===== src/rtl/ddr_wpath.sv =====
// Write-data path of the Wishbone DDR controller: pulls burst words from a
// FWFT write FIFO and drives registered rise/fall DQ/DM/DQS values and enables.
module ddr_wpath #(
  parameter int DQ_WIDTH     = 16,
  parameter int BURST_LENGTH = 8,
  parameter int WLAT         = 1
) (
  input  logic                                  clk,
  input  logic                                  reset,
  input  logic                                  wr_start,
  output logic                                  ready,
  input  logic                                  wfifo_empty,
  input  logic [2*DQ_WIDTH+DQ_WIDTH/4-1:0]      wfifo_dout,
  output logic                                  wfifo_next,
  output logic [DQ_WIDTH-1:0]                   ddr_dq_rise,
  output logic [DQ_WIDTH-1:0]                   ddr_dq_fall,
  output logic [DQ_WIDTH/8-1:0]                 ddr_dm_rise,
  output logic [DQ_WIDTH/8-1:0]                 ddr_dm_fall,
  output logic                                  ddr_dq_oe,
  output logic [DQ_WIDTH/8-1:0]                 ddr_dqs_rise,
  output logic [DQ_WIDTH/8-1:0]                 ddr_dqs_fall,
  output logic                                  ddr_dqs_oe,
  output logic                                  underrun,
  input  logic                                  underrun_clr,
  output logic [2:0]                            dbg_state
);

  localparam int DMW = DQ_WIDTH / 8;
  localparam int WW  = 2 * DQ_WIDTH + 2 * DMW;
  localparam logic [2:0] LAT_LOAD  = (WLAT > 1) ? 3'(WLAT - 2) : 3'd0;
  localparam logic [2:0] LAST_BEAT = 3'(BURST_LENGTH / 2 - 1);

  // Each state names what the output registers will present at the next edge.
  typedef enum logic [2:0] {
    S_IDLE = 3'd0,
    S_LAT  = 3'd1,
    S_PRE  = 3'd2,
    S_DATA = 3'd3,
    S_POST = 3'd4
  } state_t;

  state_t     state, state_nxt;
  logic [2:0] lat_cnt, lat_cnt_nxt;
  logic [2:0] beat_cnt, beat_cnt_nxt;
  logic       beat_due;

  assign ready     = (state == S_IDLE);
  assign dbg_state = state;
  assign beat_due  = (state == S_DATA);
  // FWFT pop lands on the same edge that registers the word; suppressed by reset
  // so an aborted beat does not consume data.
  assign wfifo_next = beat_due && !wfifo_empty && !reset;

  always_comb begin
    state_nxt    = state;
    lat_cnt_nxt  = lat_cnt;
    beat_cnt_nxt = beat_cnt;
    case (state)
      S_IDLE: begin
        if (wr_start) begin
          if (WLAT == 1) begin
            state_nxt = S_PRE;
          end else begin
            state_nxt   = S_LAT;
            lat_cnt_nxt = LAT_LOAD;
          end
        end
      end
      S_LAT: begin
        if (lat_cnt == 3'd0) state_nxt = S_PRE;
        else lat_cnt_nxt = lat_cnt - 3'd1;
      end
      S_PRE: begin
        state_nxt    = S_DATA;
        beat_cnt_nxt = 3'd0;
      end
      S_DATA: begin
        if (beat_cnt == LAST_BEAT) state_nxt = S_POST;
        else beat_cnt_nxt = beat_cnt + 3'd1;
      end
      S_POST:  state_nxt = S_IDLE;
      default: state_nxt = S_IDLE;
    endcase
  end

  always_ff @(posedge clk) begin
    if (reset) begin
      state        <= S_IDLE;
      lat_cnt      <= 3'd0;
      beat_cnt     <= 3'd0;
      ddr_dq_rise  <= '0;
      ddr_dq_fall  <= '0;
      ddr_dm_rise  <= '0;
      ddr_dm_fall  <= '0;
      ddr_dq_oe    <= 1'b0;
      ddr_dqs_rise <= '0;
      ddr_dqs_fall <= '0;
      ddr_dqs_oe   <= 1'b0;
      underrun     <= 1'b0;
    end else begin
      state        <= state_nxt;
      lat_cnt      <= lat_cnt_nxt;
      beat_cnt     <= beat_cnt_nxt;
      ddr_dq_rise  <= '0;
      ddr_dq_fall  <= '0;
      ddr_dm_rise  <= '0;
      ddr_dm_fall  <= '0;
      ddr_dq_oe    <= 1'b0;
      ddr_dqs_rise <= '0;
      ddr_dqs_fall <= '0;
      ddr_dqs_oe   <= 1'b0;
      case (state)
        S_PRE:  ddr_dqs_oe <= 1'b1;
        S_DATA: begin
          ddr_dq_oe    <= 1'b1;
          ddr_dqs_oe   <= 1'b1;
          ddr_dqs_rise <= '1;
          if (wfifo_empty) begin
            // Starved beat: mask every byte so the DRAM keeps its old contents.
            ddr_dm_rise <= '1;
            ddr_dm_fall <= '1;
          end else begin
            ddr_dm_rise <= wfifo_dout[WW-1 -: DMW];
            ddr_dm_fall <= wfifo_dout[WW-DMW-1 -: DMW];
            ddr_dq_rise <= wfifo_dout[2*DQ_WIDTH-1 -: DQ_WIDTH];
            ddr_dq_fall <= wfifo_dout[DQ_WIDTH-1:0];
          end
        end
        S_POST:  ddr_dqs_oe <= 1'b1;
        default: ;
      endcase
      if (beat_due && wfifo_empty) underrun <= 1'b1;
      else if (underrun_clr)       underrun <= 1'b0;
    end
  end

endmodule


===== config.mk =====
export PLATFORM = ihp-sg13g2
export DESIGN_NAME = ddr_wpath
export DESIGN_NICKNAME = d
export VERILOG_FILES = /design/src/rtl/ddr_wpath.sv
export SDC_FILE = /design/constraint.sdc
export NUM_CORES = 1
export LEC_CHECK = 0
export CAP_MARGIN = 20
export CORE_UTILIZATION = 55
export CTS_BUF_LIST = sg13g2_buf_4
export DETAILED_ROUTE_END_ITERATION = 10
export DONT_BUFFER_PORTS = 1
export HOLD_SLACK_MARGIN = 0.08
export PLACE_DENSITY = 0.78
export SLEW_MARGIN = 20
export SYNTH_ARGS = -nofsm -noshare
export SYNTH_HDL_FRONTEND = slang
export SYNTH_SLANG_ARGS = --single-unit

===== constraint.sdc =====
create_clock -name clk -period 0.9 [get_ports clk]
set_input_delay 0.135 -clock clk [delete_from_list [all_inputs] [get_ports clk]]
set_output_delay 0.135 -clock clk [all_outputs]
set_load 0.01 [all_outputs]

==> results of run 1 <==
-- cell families after synthesis --
kind of cell           share of synthesized area
AND/OR/NAND/NOR                           0.1849
multiplexers                            0.005359
other                                   0.004287
buffers and inverters                    0.06913
AO/OA/AOI/OAI                            0.04180
flip-flops                                0.6945
-- path summary, 6_finish.rpt --
kind | startpoint | end | slack, ns
setup reg to reg | dbg_state[2] | ddr_dq_rise[8] | -0.05
setup / recovery | dbg_state[2] | ddr_dq_rise[8] | -0.05
hold / removal | wfifo_empty | ddr_dq_fall[6] | 0.14
hold reg to reg | beat_cnt[2] | beat_cnt[2] | 0.30
-- flip-flops by register name, summed over array words and instances (netlist names), 2 cells and up --
| register | cells |
|---|---|
| ddr_dq_rise | 16 |
| ddr_dm_fall | 2 |
| dbg_state | 3 |
| lat_cnt | 3 |
| ddr_dm_rise | 2 |
| beat_cnt | 3 |
| ddr_dq_fall | 16 |
-- worst min-delay path, cell delays in order --
cell    delay, ns
nor3_2       0.04
buf_8        0.08
and2_1       0.07
-- layout by cell type, fill, tap and decap left out, types with 4 or more instances in the layout --
| cell type | Yosys | routed |
|---|---|---|
| dfrbpq_1 | 48 | 46 |
| nor2_1 | 4 | 4 |
| a21oi_1 | 10 | 10 |
| nor3_1 | 8 | 7 |
| o21ai_1 | 4 | 4 |
| buf_1 | 6 | 10 |
| tiehi | 1 | 48 |
| inv_1 | 12 | 18 |
| buf_4 | 0 | 10 |
| dlygate4sd3_1 | 0 | 39 |
| and2_1 | 33 | 33 |
| buf_2 | 1 | 5 |
| buf_8 | 3 | 4 |
-- per-stage QoR --
stage	power, uW	worst slack, ns	util
after CTS	4026	-0.07458	0.7679
after detailed placement	3098	-0.01115	0.6278
after floorplan	3088	0.001980	-
final	4026	-0.04692	0.7830
after global routing	4159	-0.1205	0.7830
after global placement	3091	0.03697	0.6278
-- area by class of cell --
| class | instances | area, sq um | share of cell area |
|---|---|---|---|
| sequential | 48 | 2355 | 0.5116 |
| inverter | 12 | 65.32 | 0.01419 |
| multi-input combinational | 81 | 792.9 | 0.1723 |
| tie | 50 | 362.9 | 0.07883 |
| timing repair buffer | 59 | 863.7 | 0.1876 |
| clock inverter | 6 | 32.66 | 0.007095 |
| clock buffer | 9 | 130.6 | 0.02838 |
-- where the power goes --
part	internal [uW]	switching (uW)	total (uW)
clock	388	447	835
combinational	139	103	243
sequential	2920	24.1	2950
total	3450	574	4030
-- metal layers --
| metal | wire [um] | GRT usage | part of all wire |
|---|---|---|---|
| Metal4 | 84 | 0 | 0.012 |
| Metal2 | 4218 | 0.2165 | 0.62 |
| Metal3 | 2540 | 0.09286 | 0.37 |
| Metal5 | 0 | 0 | 0 |
-- what timing repair did --
action                                 4_1_cts  5_1_grt
gates cloned                                 0        0
hold buffers                                39        0
setup endpoints to repair                   17       35
resized for setup                            4        9
endpoints found under the hold margin       45        0
setup buffers                                0        7
pin swaps                                    0        4
==> impl_metrics.py, run 1 <==
metrics = {
    "critical_path": {
        "worstSetupPathDepth": 6,
        "crit_fanout": 8,
        "end_kind": "flip-flop",
        "cp_data_required_time_ns": 1.01,
        "worstPathCellList": "or2_2 -> nor3_2 -> buf_1 -> buf_2 -> buf_8 -> and2_1",
        "worst_path_max_delay_cell": "dfrbpq_1",
        "slowest_delay_ns": 0.18,
        "start_kind": "flip-flop",
        "critPathTopFamily": "simple AND/OR/NAND/NOR gates",
        "arrival_ns": 1.06,
        "critPathKind": "reg2reg",
        "r2r_cells": 6,
        "cp_num_buf_inv": 3,
    },
    "floorplanning": {
        "core-area_sq_um": 5879,
        "initial_utilization": 0.5759,
        "ios": 89,
        "nWellTaps": 0,
        "die_y_um": 113.5,
        "row_count": 20,
        "die_area_sq_um": 12870,
        "die_x_um": 113.5,
    },
    "outcome": {
        "violations": "negative setup slack",
        "status": "finished with violations",
    },
    "pwr": {
        "peakVddDrop_mv": 8.457,
        "power_density_nw_per_um2": 874.5,
        "p_leak_uw": 0.1165,
    },
    "sta": {
        "clock_skew_ns": 0.006655,
        "setup_viol": 14,
        "fin_ws_ns": -0.04692,
        "finalCritPeriodShare": 1.052,
        "grt_setup_unrepaired": "true",
        "hold_violations": 0,
        "fin_crit_ns": 0.9469,
        "slew_viol_final": 0,
        "drv_fanout": 0,
        "hold_slack_ns": 0.1351,
        "fmax_mhz": 1056,
        "max_slew_margin": 0.9187,
        "tightestPinTransition_ns": 0.2039,
        "fin_setup_tns_ns": -0.4549,
    },
    "placed_design": {
        "place_area_sq_um": 3690,
        "placed_cells": 203,
        "gp_congestion": 0.5086,
        "portBuffers": 0,
        "dpl.hpwl_mm": 4.771,
    },
    "hold_path": {
        "hold_path_depth": 3,
        "hp-class": "in2reg",
    },
    "cells_and_area": {
        "nFillCells": 218,
        "stdcell_count": 265,
        "area_growth_syn_to_layout_pct": 35.96,
        "antennaDiodeCount": 0,
        "layout.nets": 302,
        "stdcell_area_sq_um": 4603,
        "drive_gt1_frac": 0.09811,
    },
    "global_routing": {
        "overflow": 0,
        "grt_pass1_vias": 1223,
        "grt_antenna_before_repair": 0,
        "grt_pass1_wl_mm": 9.583,
        "grt_use_total": 0.07348,
        "grt_max_degree": 10,
    },
    "clocking": {
        "tritoncts": "done",
        "clkSinkCount": 48,
        "cts_made_buffers": 9,
        "clock_latency_ns": 0.22,
        "htreeDepth": 3,
        "path_clk_slew_ns": 0.05,
        "cts.path.max_buffers": 2,
        "root_buffer": "buf_4",
    },
    "detailed_routing": {
        "drtIter0Drc": 66,
        "avgViaCountPerCell": 5.011,
        "first_pass_iters": 4,
        "num_vias": 1328,
        "drt-total-wl_mm": 6.842,
        "drtAntennaViolNets": 0,
        "route.detailed.wl_per_inst_um": 25.82,
        "route.detailed.drc": 0,
    },
    "yosys": {
        "synth.top_cells.by_area": "dfrbpq_1 69%, and2_1 8.8%, a21oi_1 2.7%",
        "yosys_warnings": 1,
        "synthFlopType": "dfrbpq_1",
        "synth_cell_types": 27,
        "synth_top_area_cell": "dfrbpq_1",
        "syn_area_per_cell_sq_um": 21.98,
        "synth_common_cells": "48 x dfrbpq_1, 33 x and2_1, 12 x inv_1",
        "synth_top_area_frac": 0.6945,
        "postSynthCellCount": 154,
        "ys_ff_latch": 48,
        "netlist_area_sq_um": 3386,
        "synth_most_common_cell": "dfrbpq_1",
        "seq_area_frac_synth": 0.6945,
    },
    "run": {
        "max_cap_viol_count": 0,
    },
}
(Power assumes the default switching activity.)
==> run 2, diff against run 1 <==
--- a/config.mk
+++ b/config.mk
@@ -6,6 +6,7 @@
 export NUM_CORES = 1
 export LEC_CHECK = 0
 export CAP_MARGIN = 20
+export CORE_MARGIN = 30
 export CORE_UTILIZATION = 55
 export CTS_BUF_LIST = sg13g2_buf_4
 export DETAILED_ROUTE_END_ITERATION = 10
==> impl_metrics.py, run 2 (same netlist as run 1, synthesis figures left out) <==
metrics = {
    "sta": {
        "drv_fanout": 0,
        "fin_crit_ns": 0.9467,
        "fin_ws_ns": -0.04672,
        "grt_setup_unrepaired": "true",
        "hold_violations": 0,
        "max_slew_margin": 0.9306,
        "slew_viol_final": 0,
        "tightestPinTransition_ns": 0.1739,
        "clock_skew_ns": 0.004920,
        "finalCritPeriodShare": 1.052,
        "hold_slack_ns": 0.1471,
        "setup_viol": 18,
        "fmax_mhz": 1056,
    },
    "run": {
        "max_cap_viol_count": 0,
    },
    "clocking": {
        "htreeDepth": 3,
        "clock_latency_ns": 0.22,
        "tritoncts": "done",
        "cts.path.max_buffers": 2,
        "path_clk_slew_ns": 0.05,
        "cts_made_buffers": 9,
        "root_buffer": "buf_4",
        "clkSinkCount": 48,
    },
    "critical_path": {
        "cp_num_buf_inv": 2,
        "crit_fanout": 2,
        "arrival_ns": 0.81,
        "critPathTopFamily": "simple AND/OR/NAND/NOR gates",
        "end_kind": "output pin",
        "slowest_delay_ns": 0.18,
        "critPathKind": "reg2out",
        "worstPathCellList": "or2_2 -> nor3_2 -> buf_2 -> buf_8",
        "worst_path_max_delay_cell": "dfrbpq_1",
        "cp_data_required_time_ns": 0.76,
        "start_kind": "flip-flop",
    },
    "floorplanning": {
        "die_x_um": 138.5,
        "ios": 89,
        "nWellTaps": 0,
        "initial_utilization": 0.5759,
        "die_y_um": 138.5,
        "row_count": 20,
        "die_area_sq_um": 19170,
        "core-area_sq_um": 5879,
    },
    "detailed_routing": {
        "drt-total-wl_mm": 8.079,
        "wl_metal2_mm": 4.853,
        "route.detailed.wl_per_inst_um": 30.03,
        "drtIter0Drc": 69,
        "route.detailed.drc": 0,
        "metal3_length_mm": 2.943,
        "avgViaCountPerCell": 4.885,
        "dr_wl_metal4_um": 282,
        "num_vias": 1314,
        "first_pass_iters": 4,
        "drtAntennaViolNets": 0,
    },
    "cells_and_area": {
        "antennaDiodeCount": 0,
        "area_growth_syn_to_layout_pct": 39.28,
        "nFillCells": 217,
        "drive_gt1_frac": 0.1115,
        "final_util": 0.8022,
        "layout_common_cells": "48 x tiehi, 46 x dfrbpq_1, 40 x dlygate4sd3_1, 33 x and2_1, 19 x inv_1",
        "reg.largest.list": "ddr_dq_fall x16, ddr_dq_rise x16",
        "stdcell_count": 269,
        "layout.nets": 305,
        "area.sequential_sq_um": 2355,
        "multi_input_area_sq_um": 796.5,
        "final_common_cell": "tiehi",
    },
    "pwr": {
        "internal_power_uw": 3459,
        "power_density_nw_per_um2": 855.2,
        "combPwrFrac": 0.061,
        "p_seq_frac": 0.731,
        "pwr-share-clk": 0.208,
        "total_power_uw": 4033,
        "swShare": 0.1423,
        "power.switching_uw": 573.7,
        "peakVddDrop_mv": 4.614,
        "p_leak_uw": 0.1117,
    },
    "hold_path": {
        "hp-class": "in2reg",
    },
    "global_routing": {
        "grt_pass1_vias": 1309,
        "grt_pass1_wl_mm": 11.07,
        "overflow": 0,
        "grt_max_degree": 9,
        "grt_use_total": 0.05599,
        "grt_antenna_before_repair": 0,
    },
    "placed_design": {
        "portBuffers": 0,
        "dpl_worst_slack_ns": 0.003554,
        "placed_cells": 205,
        "gp_congestion": 0.5710,
        "dpl.hpwl_mm": 6.050,
    },
    "outcome": {
        "violations": "negative setup slack",
        "status": "finished with violations",
    },
}
==> run 2: cell types whose count changed in the layout (fill, tap and decap cells not counted), sizes merged <==
cell,change
dlygate4sd3,+1
buf,+2
inv,+1
==> run 2: timing repair <==
action                                  4_1_cts  5_1_grt
hold buffers                                 39        1
hold endpoints to repair                     44        1
gates resized for setup                      11        8
setup buffers                                 2        7
pin swaps                                     4        3
endpoints found under the setup margin        3       30
==> run 2: layout make-up <==
cell class / count / share of cell area
sequential: 48 / 0.4994
timing repair buffer: 62 / 0.2051
multi-input combinational: 81 / 0.1689
tie: 50 / 0.07695
clock buffer: 9 / 0.02770
inverter: 12 / 0.01385
clock inverter: 7 / 0.008080
==> run 2: path summary, 6_finish.rpt <==
kind / start / end / slack, ns / depth (start not counted)
hold / removal: reset / dbg_state[0] / 0.15 / 3
setup / recovery: dbg_state[2] / wfifo_next / -0.05 / 4
hold reg to reg: beat_cnt[2] / beat_cnt[2] / 0.29 / 2
setup reg to reg: dbg_state[2] / ddr_dq_fall[12] / -0.04 / 7
==> run 2: layer usage <==
layer	part of all wire	track usage	vias to the layer above
Metal5	0	0	-
Metal4	0.035	0.002100	0
Metal3	0.36	0.07510	30
Metal2	0.60	0.1564	578
Metal1	-	-	706
==> run 2: per-stage QoR <==
step                      area (sq um)  TNS (ns)
after floorplan                   3752         0
after global placement            3707         0
after detailed placement          3707         0
after CTS                         4569   -0.3345
after global routing              4716    -1.483
final                             4716   -0.4176
==> run 2: power groups by stage <==
stage               clock network (uW)  logic, uW  registers (uW)
floorplan                            0        105            2980
global placement                     0        107            2990
detailed placement                   0        111            2990
CTS                                872        225            2950
global route                       953        267            2950
finish                             838        245            2950
==> run 2: tightest hold or removal path: cells and delay by family <==
kind                   cells  cell delay, ns
buffers and inverters      1            0.09
AO/OA/AOI/OAI              1            0.04
AND/OR/NAND/NOR            1            0.07
